$ cat config.mk
export PLATFORM = asap7
export DESIGN_NAME = fetch_queue
export DESIGN_NICKNAME = d
export VERILOG_FILES = /design/src/rtl/fetch_pkg.sv /design/src/rtl/fetch_fifo.sv /design/src/rtl/fetch_queue.sv
export SDC_FILE = /design/constraint.sdc
export NUM_CORES = 1
export LEC_CHECK = 0
export BUFFER_PORTS_ARGS = -buffer_cell BUFx3_ASAP7_75t_R
export CORE_MARGIN = 2
export CORE_UTILIZATION = 55
export CORNER = WC
export CTS_CLUSTER_DIAMETER = 50
export DETAILED_ROUTE_END_ITERATION = 8
export GPL_TIMING_DRIVEN = 0
export PLACE_DENSITY = 0.8
export SLEW_MARGIN = 10
export SYNTH_ARGS = -nofsm -noshare
export SYNTH_HDL_FRONTEND = slang
export SYNTH_SLANG_ARGS = --single-unit
export TNS_END_PERCENT = 5
$ cat constraint.sdc
# times in ps, capacitances in fF
create_clock -name clk -period 1390 [get_ports clk]
set_clock_uncertainty 20 [all_clocks]
set_input_delay 417 -clock clk [delete_from_list [all_inputs] [get_ports clk]]
set_output_delay 417 -clock clk [all_outputs]
set_load 1 [all_outputs]
$ cat src/rtl/fetch_pkg.sv
// Shared types and constants for the instruction-fetch queue.
package fetch_pkg;

    localparam int XLEN = 32;

    // addi x0, x0, 0 -- what downstream sees when nothing valid is at the head
    localparam logic [XLEN-1:0] INSTR_NOP = 32'h0000_0013;
    localparam logic [XLEN-1:0] PC_STEP   = 32'd4;

    // One buffered fetch: the address it came from and the word read there
    typedef struct packed {
        logic [XLEN-1:0] pc;
        logic [XLEN-1:0] instr;
    } fetch_entry_t;

endpackage

$ cat src/rtl/fetch_fifo.sv
// Small synchronous FIFO with a combinational head read and a flush that
// empties it in one cycle. Push and pop may coincide when full.
module fetch_fifo #(
    parameter int DEPTH   = 4,
    parameter int ENTRY_W = 64,
    localparam int PTR_W  = $clog2(DEPTH),
    localparam int CNT_W  = $clog2(DEPTH + 1)
) (
    input  logic               clk,
    input  logic               rst,
    input  logic               push,
    input  logic               pop,
    input  logic               flush,
    input  logic [ENTRY_W-1:0] wr_data,
    output logic [ENTRY_W-1:0] rd_data,
    output logic               full,
    output logic               empty
);

    logic [ENTRY_W-1:0] mem [DEPTH];
    logic [PTR_W-1:0]   rd_ptr;
    logic [PTR_W-1:0]   wr_ptr;
    logic [CNT_W-1:0]   count;

    assign rd_data = mem[rd_ptr];
    assign full    = (count == CNT_W'(DEPTH));
    assign empty   = (count == '0);

    // Pointer and occupancy bookkeeping; flush outranks push and pop.
    always_ff @(posedge clk or posedge rst) begin
        // NOTE: registers take non-blocking assignments so every flop samples
        // the pre-edge values, independent of statement order.
        if (rst) begin
            rd_ptr <= '0;
            wr_ptr <= '0;
            count  <= '0;
        end else if (flush) begin
            rd_ptr <= '0;
            wr_ptr <= '0;
            count  <= '0;
        end else begin
            if (push) wr_ptr <= wr_ptr + 1'b1;
            if (pop)  rd_ptr <= rd_ptr + 1'b1;
            case ({push, pop})
                2'b10:   count <= count + 1'b1;
                2'b01:   count <= count - 1'b1;
                default: count <= count;
            endcase
        end
    end

    // Entry storage write.
    always_ff @(posedge clk) begin
        // NOTE: storage has no reset; an entry is only visible once count
        // covers it, so stale contents are never observed.
        if (push && !flush) mem[wr_ptr] <= wr_data;
    end

endmodule

$ cat src/rtl/fetch_queue.sv
// Instruction-fetch stage: owns the fetch PC, reads the combinational
// instruction memory, and buffers {pc, instr} pairs for decode behind a
// valid/ready handshake. A redirect flushes the buffer and reloads the PC.
// Optional feature: define FETCH_PERF_CNT_EN to add the bubble_count port,
// a saturating count of cycles with no valid instruction at the head.
// The entry struct is XLEN wide, so WIDTH is expected to equal XLEN.
module fetch_queue
    import fetch_pkg::*;
#(
    parameter int               WIDTH    = XLEN,
    parameter int               DEPTH    = 4,
    parameter logic [WIDTH-1:0] RESET_PC = '0
) (
    input  logic             clk,
    input  logic             rst,
    output logic [WIDTH-1:0] imem_addr,
    input  logic [WIDTH-1:0] imem_rdata,
    input  logic             redirect,
    input  logic [WIDTH-1:0] redirect_pc,
    output logic             out_valid,
    input  logic             out_ready,
    output logic [WIDTH-1:0] out_instr,
`ifdef FETCH_PERF_CNT_EN
    output logic [WIDTH-1:0] out_pc,
    output logic [31:0]      bubble_count
`else
    output logic [WIDTH-1:0] out_pc
`endif
);

    logic [WIDTH-1:0] pc_q;
    logic             push;
    logic             pop;
    logic             full;
    logic             empty;
    fetch_entry_t     wr_entry;
    fetch_entry_t     head;

    assign imem_addr = pc_q;
    assign out_valid = ~empty;
    assign pop       = out_valid & out_ready;
    // A pop frees the slot the push needs, so a full queue still accepts.
    assign push      = ~redirect & (~full | pop);
    assign wr_entry  = '{pc: pc_q, instr: imem_rdata};

    fetch_fifo #(
        .DEPTH   (DEPTH),
        .ENTRY_W ($bits(fetch_entry_t))
    ) u_fifo (
        .clk     (clk),
        .rst     (rst),
        .push    (push),
        .pop     (pop),
        .flush   (redirect),
        .wr_data (wr_entry),
        .rd_data (head),
        .full    (full),
        .empty   (empty)
    );

    // Fetch PC: redirect wins, otherwise advance only when the fetch is buffered.
    always_ff @(posedge clk or posedge rst) begin
        if (rst)           pc_q <= RESET_PC;
        else if (redirect) pc_q <= redirect_pc;
        else if (push)     pc_q <= pc_q + PC_STEP;
    end

    // Head presentation: NOP and zero PC whenever the head is not valid.
    always_comb begin
        // NOTE: defaults first so every path assigns both outputs and no
        // latch is inferred.
        out_instr = INSTR_NOP;
        out_pc    = '0;
        if (out_valid) begin
            out_instr = head.instr;
            out_pc    = head.pc;
        end
    end

`ifdef FETCH_PERF_CNT_EN
    // Bubble counter: one per cycle without a valid head, saturating.
    always_ff @(posedge clk or posedge rst) begin
        if (rst)                                 bubble_count <= '0;
        else if (!out_valid && bubble_count != '1) bubble_count <= bubble_count + 1'b1;
    end
`endif

endmodule

==> reports/metrics.yaml, run 1 <==
status: "finished, final reports clean"
cts-buffers-inserted: 38
core_sq_um: 383
finalCritPeriodShare_pct: 73.9
die_area_sq_um: 565
worstPathRequired_ps: 953
grt_overflow_total: 0
finalNonFillerCells: 2132
fin_area_sq_um: 244
io_pins: 165
wl_per_cell_um: 2.63
antenna_cells: 0
p_leak_nw: 2810
die_h_um: 23.8
syn_area_per_cell_sq_um: 0.125
synth.most_common_cell: "DFFHQNx1"
yosysTopAreaCell: "DFFHQNx1"
synth_top_cell_area_share_pct: 34.7
gp_congestion: 0.585
grt_usage_pct: 11.6
rsz0062_at_grt: "false"
vias: 16900
drc: 0
first_global_vias: 15200
nets: 2034
grt_first_pass_wirelength_mm: 8.38
grt_max_degree: 19
period_minus_slack_ps: 1028
first_pass_iters: 4
synth_common_cells: "DFFHQNx1 (256), INVx1 (237), AND3x1 (167)"
tightest_slew_ps: 158
cts_setup_buffers: 0
place.detailed.hpwl_mm: 4.02
critPathMaxFanout: 10
clockBufferDepth: 3
layout-drive-gt1-share_pct: 37.9
fp-row-count: 72
yosys_warnings: 1
finalSetupTns_ps: 0
drt_iter0_drc: 394
endpoint_kind: "output pin"
ys.flop_type: "DFFHQNx1"
area_growth_pct: 13.6
hold_buffers: 0
syn-instance-count: 1723
yosys_register_bits: 295
cts_resized: 0
dp.cells: 2070
hold_viol: 0
die_w_um: 23.8
fmax_ghz: 0.973
h-tree-depth: 2
min_path_type: "flop to flop"
setup_viol: 0
avgViaCountPerCell: 7.92
wl_mm: 5.61
cts_tree: "built"
clk_latency_ps: 147
start_util_pct: 56.1
maxCapViolations: 0
syn-cell-area_sq_um: 215
ys_seq_area_share_pct: 41.6
relSlewSlack_pct: 50.8
worstSetupPathType: "flop to output pin"
ys_top_cells_by_area: "DFFHQNx1 (35%), OA21x2 (7.8%), OA211x2 (7.6%), DFFASRHQNx1 (6.9%), AND3x1 (6.8%)"
crit_arrival_ps: 591
p_total_mw: 0.684
clk_pin_slew_ps: 23
p_per_area_mw_per_mm2: 2800
dpl_cell_area_sq_um: 236
start_kind: "flop"
ys_async_sr_fraction_pct: 13.2
hold_ws_ps: 59.4
root_buffer: "BUFx4"
numPortBuffers: 163
detail-route-antenna-nets: 0
cts_sinks: 295
peakVddDrop_mv: 1.02
slew_viol_final: 0
final_util_pct: 63.7
pre_cts_ws_ps: 524
fin_ws_ps: 362
synth_cell_types: 36
[layout by cell type, fill, tap and decap left out, drive strengths merged, types with 2 or more instances in the layout]
| cell | Yosys | routed |
|---|---|---|
| BUF | 158 | 382 |
| DFFHQN | 256 | 256 |
| INV | 237 | 240 |
| AND3 | 167 | 167 |
| OA21 | 165 | 165 |
| AO21 | 149 | 149 |
| OA211 | 141 | 141 |
| NAND2 | 140 | 140 |
| OR3 | 82 | 82 |
| AOI21 | 65 | 65 |
| DFFASRHQN | 39 | 39 |
| TIEHI | 1 | 39 |
| AND2 | 27 | 27 |
| OR4 | 16 | 16 |
| NOR2 | 11 | 11 |
| OAI21 | 10 | 10 |
| XNOR2 | 8 | 8 |
| OR2 | 8 | 8 |
| AO31 | 8 | 8 |
| AO211 | 6 | 6 |
| NOR3 | 5 | 5 |
| OR5 | 4 | 4 |
| AOI211 | 3 | 3 |
| AO32 | 3 | 3 |
| AO22 | 3 | 3 |
| AND4 | 2 | 2 |
| OA22 | 2 | 2 |
[path summary, 6_finish.rpt]
kind / start / slack, ps / to / cells past startpoint
setup / recovery: u_fifo.count[0] / 362 / out_pc[12] / 5
hold / removal: u_fifo.mem[0][44] / 59 / u_fifo.mem[0][44] / 1
setup reg to reg: imem_addr[7] / 874 / imem_addr[23] / 6
hold reg to reg: u_fifo.mem[0][44] / 59 / u_fifo.mem[0][44] / 1
max in group asynchronous: rst / 1013 / u_fifo.wr_ptr[0] / 3
min in group asynchronous: rst / 257 / imem_addr[6] / 2
[state kept, by name (all words and copies together) (netlist names)]
register / count
u_fifo.wr_ptr: 2
u_fifo.rd_ptr: 2
u_fifo.count: 3
u_fifo.mem: 256
imem_addr: 32
[layer usage]
metal,wire [um],GRT usage [%],vias to the layer above
M4,865,3.73,162
M6,3,0,0
M5,163,2.45,2
M1,-,-,6282
M7,0,0,-
M3,2710,24.2,1429
M2,1860,26.1,9003
[worst max-delay path: stages, from the launching register on]
cell and delay, ps:
DFFASRHQNx1 130, AND3x1 64, INVx1 87, BUFx2 84, OA21x2 47, BUFx3 27
[cell type report]
cell class / instances / area (sq um)
Multi-Input combinational cell: 1032 / 104
Buffer: 158 / 11.6
Clock inverter: 3 / 0.262
Clock buffer: 59 / 8.30
Timing Repair Buffer: 165 / 14.7
Tap cell: 144 / 4.20
Fill cell: 2043 / 139
Tie cell: 39 / 1.71
Sequential cell: 295 / 89.4
Inverter: 237 / 10.4
[logic make-up (layout without fill, tap and decap cells)]
kind of cell,Yosys count,in the layout,share of synthesized area (%)
compound gates,560,560,28.3
xor+xnor,9,9,0.671
buf+inv,395,622,10.2
flops,295,295,41.6
other cells,1,39,0.0203
simple gates,463,463,19.2
[where the power goes]
part	switching (mW)	internal [mW]	total [mW]
Sequential	0.0307	0.288	0.319
Clock	0.0712	0.0858	0.157
Combinational	0.0947	0.111	0.207
Total	0.197	0.485	0.684
(Power assumes the default switching activity.)
==> inputs of run 2 (changes only) <==
--- a/config.mk
+++ b/config.mk
@@ -5,6 +5,7 @@
 export SDC_FILE = /design/constraint.sdc
 export NUM_CORES = 1
 export LEC_CHECK = 0
+export ABC_AREA = 1
 export BUFFER_PORTS_ARGS = -buffer_cell BUFx3_ASAP7_75t_R
 export CORE_MARGIN = 2
 export CORE_UTILIZATION = 55
==> constraint.sdc (replaced) <==
# times in ps, capacitances in fF
create_clock -name clk -period 950 [get_ports clk]
set_clock_uncertainty 20 [all_clocks]
set_input_delay 285 -clock clk [delete_from_list [all_inputs] [get_ports clk]]
set_output_delay 285 -clock clk [all_outputs]
set_load 1 [all_outputs]
==> run 2 against run 1 <==
Cell count decreased by 9.2%. Hold slack improved by 17 ps. Register-to-register slack worse by 410 ps. Sequential share of layout area rose by 1.5 points. Die area shrank 4.0%. Critical path type unchanged. Wire length down 14%. Cell area down 4.0%.
==> reports/metrics.yaml, run 2 <==
p_total_mw: 1.35
yosys_register_bits: 295
tightest_slew_ps: 177
synth_common_cells: "NAND2x1 (304), OA21x2 (273), AO21x1 (256), DFFHQNx1 (256), BUFx2 (80)"
ys_top_cells_by_area: "DFFHQNx1 (36%), OA21x2 (14%), NAND2x1 (13%), AO21x1 (11%), DFFASRHQNx1 (7.2%)"
critPathMaxFanout: 10
io_pins: 165
final_util_pct: 64.5
hold_viol: 0
relSlewSlack_pct: 44.8
layout_common_cells: "NAND2x1 (304), OA21x2 (273), AO21x1 (256), DFFHQNx1 (256), BUFx3 (185)"
setup_viol: 0
finalCritPeriodShare_pct: 93.5
start_util_pct: 56.3
crit_path_max_incr_delay_ps: 136
die_area_sq_um: 542
m2_usage_pct: 23.7
synth_top_cell_area_share_pct: 36.5
hold_buffers: 0
cp_cell_sequence: "INVx1 > BUFx2 > BUFx2 > AO21x1 > AO21x1 > AOI21x1 > BUFx3"
ys.flop_type: "DFFHQNx1"
period_minus_slack_ps: 888
die_h_um: 23.3
grt_max_degree: 19
yosys_warnings: 1
endpoint_kind: "output pin"
cts-buffers-inserted: 38
syn-cell-area_sq_um: 205
path_depth: 7
core_sq_um: 363
yosysTopAreaCell: "DFFHQNx1"
fmax_ghz: 1.13
place.detailed.hpwl_mm: 3.52
first_pass_iters: 6
numPortBuffers: 164
first_global_vias: 13500
detail-route-antenna-nets: 0
avgViaCountPerCell: 7.59
startpoint: "u_fifo.rd_ptr[1]"
reg2reg_depth: 5
clk_latency_ps: 141
syn_area_per_cell_sq_um: 0.134
synth-xor-area-share_pct: 0.627
layout-drive-gt1-share_pct: 35.9
clockBufferDepth: 3
ys_seq_area_share_pct: 43.7
wl_per_cell_um: 2.49
cts_setup_buffers: 0
worstReg2RegEnd: "imem_addr[31]"
finalSetupTns_ps: 0
ff2ff_setup_slack_ps: 464
crit_arrival_ps: 583
largest_register: "u_fifo.mem"
antenna_cells: 0
cp_num_buf_inv: 4
largest_reg_flops: 256
final_common_cell: "NAND2x1"
m3_usage_pct: 22.1
clk_pin_slew_ps: 23
grt_overflow_total: 0
wl_mm: 4.82
crit_path_end: "out_instr[20]"
synthAdderAreaFrac_pct: 0
ys_async_sr_fraction_pct: 13.2
status: "finished, final reports clean"
fillCellCount: 1953
synth-simple-area-share_pct: 17.4
grt_usage_pct: 10.5
synth_comb_area_leader: "compound AO/OA/AOI/OAI gates"
m4_usage_pct: 3.23
cts_sinks: 295
die_w_um: 23.3
root_buffer: "BUFx4"
vias: 14700
min_path_type: "flop to flop"
cpMaxStageDelayCell: "DFFASRHQNx1"
synth_compound_area_share_pct: 32.5
h-tree-depth: 2
slew_viol_final: 0
peakVddDrop_mv: 1.99
p_leak_nw: 2690
maxCapViolations: 0
fp-row-count: 70
grt_first_pass_wirelength_mm: 7.32
busiest_layer: "M2"
start_kind: "flop"
p_per_area_mw_per_mm2: 5780
gp_congestion: 0.568
area_growth_pct: 14.6
cts_tree: "built"
cts_resized: 0
worstSetupPathType: "flop to output pin"
cp_top_family: "buffers and inverters"
synth.most_common_cell: "NAND2x1"
rsz0062_at_grt: "false"
r2r-start: "u_fifo.count[0]"
synth_cell_types: 29
drc: 0
drt_iter0_drc: 272
syn-instance-count: 1526
worstPathRequired_ps: 645
nets: 1838
-- run 2: cell count changes after synthesis, moves of 78 or more --
| cell | previous run | this run |
|---|---|---|
| AND3x1 | 167 | 12 |
| AO21x1 | 149 | 256 |
| INVx1 | 237 | 51 |
| NAND2x1 | 140 | 304 |
| OA211x2 | 141 | 0 |
| OA21x2 | 165 | 273 |
| OR3x1 | 82 | 4 |
-- run 2: how the worst min path moves through the flow --
stage	from	to	cells after the start
2_1_floorplan	u_fifo.mem[3][10]	u_fifo.mem[3][10]	2
4_1_cts	u_fifo.mem[3][33]	u_fifo.mem[3][33]	2
5_1_grt	u_fifo.mem[3][34]	u_fifo.mem[3][34]	2
3_3_place_gp	u_fifo.mem[0][16]	u_fifo.mem[0][16]	2
6_report	u_fifo.mem[0][56]	u_fifo.mem[0][56]	2
3_5_place_dp	u_fifo.mem[1][13]	u_fifo.mem[1][13]	2
-- run 2: per-stage QoR --
| stage | hold WS, ps | cell area, sq um | setup WS (ps) | cells |
|---|---|---|---|---|
| 2_1_floorplan | 73.9 | 206 | 318 | 1564 |
| 3_3_place_gp | 75.6 | 225 | 210 | 1868 |
| 3_5_place_dp | 75.5 | 225 | 210 | 1870 |
| 4_1_cts | 76.7 | 234 | 57.2 | 1935 |
| 5_1_grt | 77.5 | 234 | 33.9 | 1935 |
| 6_report | 76.3 | 234 | 61.6 | 1935 |
-- run 2: logic make-up after synthesis --
kind of cell	count (synthesis)
AO/OA/AOI/OAI	660
AND/OR/NAND/NOR	395
flip-flops	295
buffers and inverters	167
XOR/XNOR	8
other	1
-- run 2: per-layer routing --
metal	wire length (um)	share of wire, %
M6	0	0
M4	580	12
M7	0	0
M2	1730	36
M3	2370	49
M5	136	2.8
-- run 2: report_power, final --
| group | switching [mW] | internal [mW] |
|---|---|---|
| Clock | 0.104 | 0.135 |
| Sequential | 0.0864 | 0.517 |
| Combinational | 0.214 | 0.294 |
-- run 2: cell type report --
class	count	area, sq um	area share, %
tie cells	39	1.71	0.728
inverters	53	2.36	1.01
plain buffers	114	9.51	4.05
clock buffers	61	8.89	3.79
repair buffers	166	14.8	6.32
flip-flops and latches	295	89.4	38.1
multi-input cells	1063	103	44.1
well taps	140	4.08	1.74
clock inverters	4	0.335	0.143
-- run 2: worst register-to-register path, delay by kind of cell (launching register included) --
family | cells | stage delay (ps)
simple gates | 3 | 193
buf+inv | 1 | 89
compound gates | 1 | 32
flops | 1 | 115
==> inputs of run 3 (changes only) <==
--- a/config.mk
+++ b/config.mk
@@ -12,7 +12,6 @@
 export CORNER = WC
 export CTS_CLUSTER_DIAMETER = 50
 export DETAILED_ROUTE_END_ITERATION = 8
-export GPL_TIMING_DRIVEN = 0
 export PLACE_DENSITY = 0.8
 export SLEW_MARGIN = 10
 export SYNTH_ARGS = -nofsm -noshare
==> run 3 against run 2 <==
Maximum frequency is 0.67% lower. Total power shrank 1.5%. Core utilization is 1.6 points lower. Sequential power barely moved. Sequential cell count unchanged. Clock power is 2% lower. Highest routed layer unchanged.
==> reports/metrics.yaml, run 3 (synthesis gave the netlist of run 2 again) <==
worstSetupPathType: "flop to output pin"
drc: 0
hold_buffers: 0
share_comb_of_total_power_pct: 36.9
fin_area_sq_um: 229
vias: 14200
hold_ws_ps: 76.1
pre_cts_ws_ps: 159
finalNonFillerCells: 1856
area_growth_pct: 11.8
peakVddDrop_mv: 1.79
clockBufferDepth: 3
fin_ws_ps: 55.6
swShare_pct: 29.4
start_kind: "flop"
nets: 1758
regArea_sq_um: 89.4
die_h_um: 23.3
grt_first_pass_wirelength_mm: 6.89
p_clk_share_pct: 17.6
power.switching_mw: 0.392
p_per_area_mw_per_mm2: 5830
min_path_type: "flop to flop"
grt_max_degree: 98
rsz0062_at_grt: "false"
dpl_cell_area_sq_um: 219
die_w_um: 23.3
slew_viol_final: 0
fp-row-count: 70
crit_arrival_ps: 589
finalSetupTns_ps: 0
fillCellCount: 1888
clk_pin_slew_ps: 22
avgViaCountPerCell: 7.67
clk_latency_ps: 142
largest_register: "u_fifo.mem"
root_buffer: "BUFx4"
grt_overflow_total: 0
first_global_vias: 13000
io_pins: 165
core_sq_um: 363
min_path_cells: 2
p_seq_share_pct: 45.5
gp_congestion: 0.567
numPortBuffers: 164
dp.cells: 1788
cts_sinks: 295
final_common_cell: "NAND2x1"
h-tree-depth: 2
finalCritPeriodShare_pct: 94.1
antenna_cells: 0
cts_tree: "built"
detail-route-antenna-nets: 0
start_util_pct: 56.3
period_minus_slack_ps: 894
first_pass_iters: 4
wl_mm: 4.39
relSlewSlack_pct: 18.6
die_area_sq_um: 542
p_total_mw: 1.33
final_util_pct: 62.9
drt_iter0_drc: 204
grt_usage_pct: 9.67
multi_input_comb_area_sq_um: 103
place.detailed.hpwl_mm: 2.92
cts_setup_buffers: 0
p_leak_nw: 2590
layout_common_cells: "NAND2x1 (304), OA21x2 (273), AO21x1 (256), DFFHQNx1 (256), BUFx3 (175)"
endpoint_kind: "output pin"
status: "finished, final reports clean"
wl_per_cell_um: 2.37
maxCapViolations: 0
largest_reg_flops: 256
tightest_slew_ps: 261
layout-drive-gt1-share_pct: 33.0
p_int_mw: 0.939
reg2reg_depth: 9
hold_viol: 0
cts_resized: 0
critPathMaxFanout: 61
setup_viol: 0
cts-buffers-inserted: 38
worstPathRequired_ps: 645
fmax_ghz: 1.12
## run 3: power by group through the flow
stage	Sequential, mW	Clock [mW]	Combinational (mW)
after detailed placement	0.614	0	0.489
final	0.606	0.235	0.492
after global routing	0.614	0.247	0.519
after CTS	0.606	0.237	0.492
after floorplan	0.604	0	0.420
after global placement	0.613	0	0.485
## run 3: path summary, 6_finish.rpt
check	from	end	slack [ps]
min reg2reg	u_fifo.mem[1][26]	u_fifo.mem[1][26]	76
min	u_fifo.mem[1][26]	u_fifo.mem[1][26]	76
max	u_fifo.rd_ptr[0]	out_pc[24]	56
max reg2reg	u_fifo.count[0]	u_fifo.mem[3][14]	309
min in group asynchronous	rst	imem_addr[7]	136
max in group asynchronous	rst	u_fifo.wr_ptr[1]	609
## run 3: layout make-up
class	instances	area share (%)
Tie cell	39	0.746
Multi-Input combinational cell	1063	45.2
Inverter	53	1.06
Clock buffer	64	3.93
Clock inverter	2	0.0510
Timing Repair Buffer	200	8.14
Sequential cell	295	39.1
Tap cell	140	1.79
## run 3: per-layer routing
metal  track usage [%]  up-vias  routed length (um)
M3                19.3      823                2110
M2                22.7     7854                1660
M4                3.34      127                 514
M1                   -     5438                   -
M7                   0        -                   0
M5                1.72        0                 109
M6                   0        0                   0
## run 3: critical path, cell delays in order, from the launching register on
cell         delay [ps]
DFFASRHQNx1         114
INVx4                93
BUFx2               101
AO21x1               41
AO21x1               27
AOI21x1              17
BUFx3                38
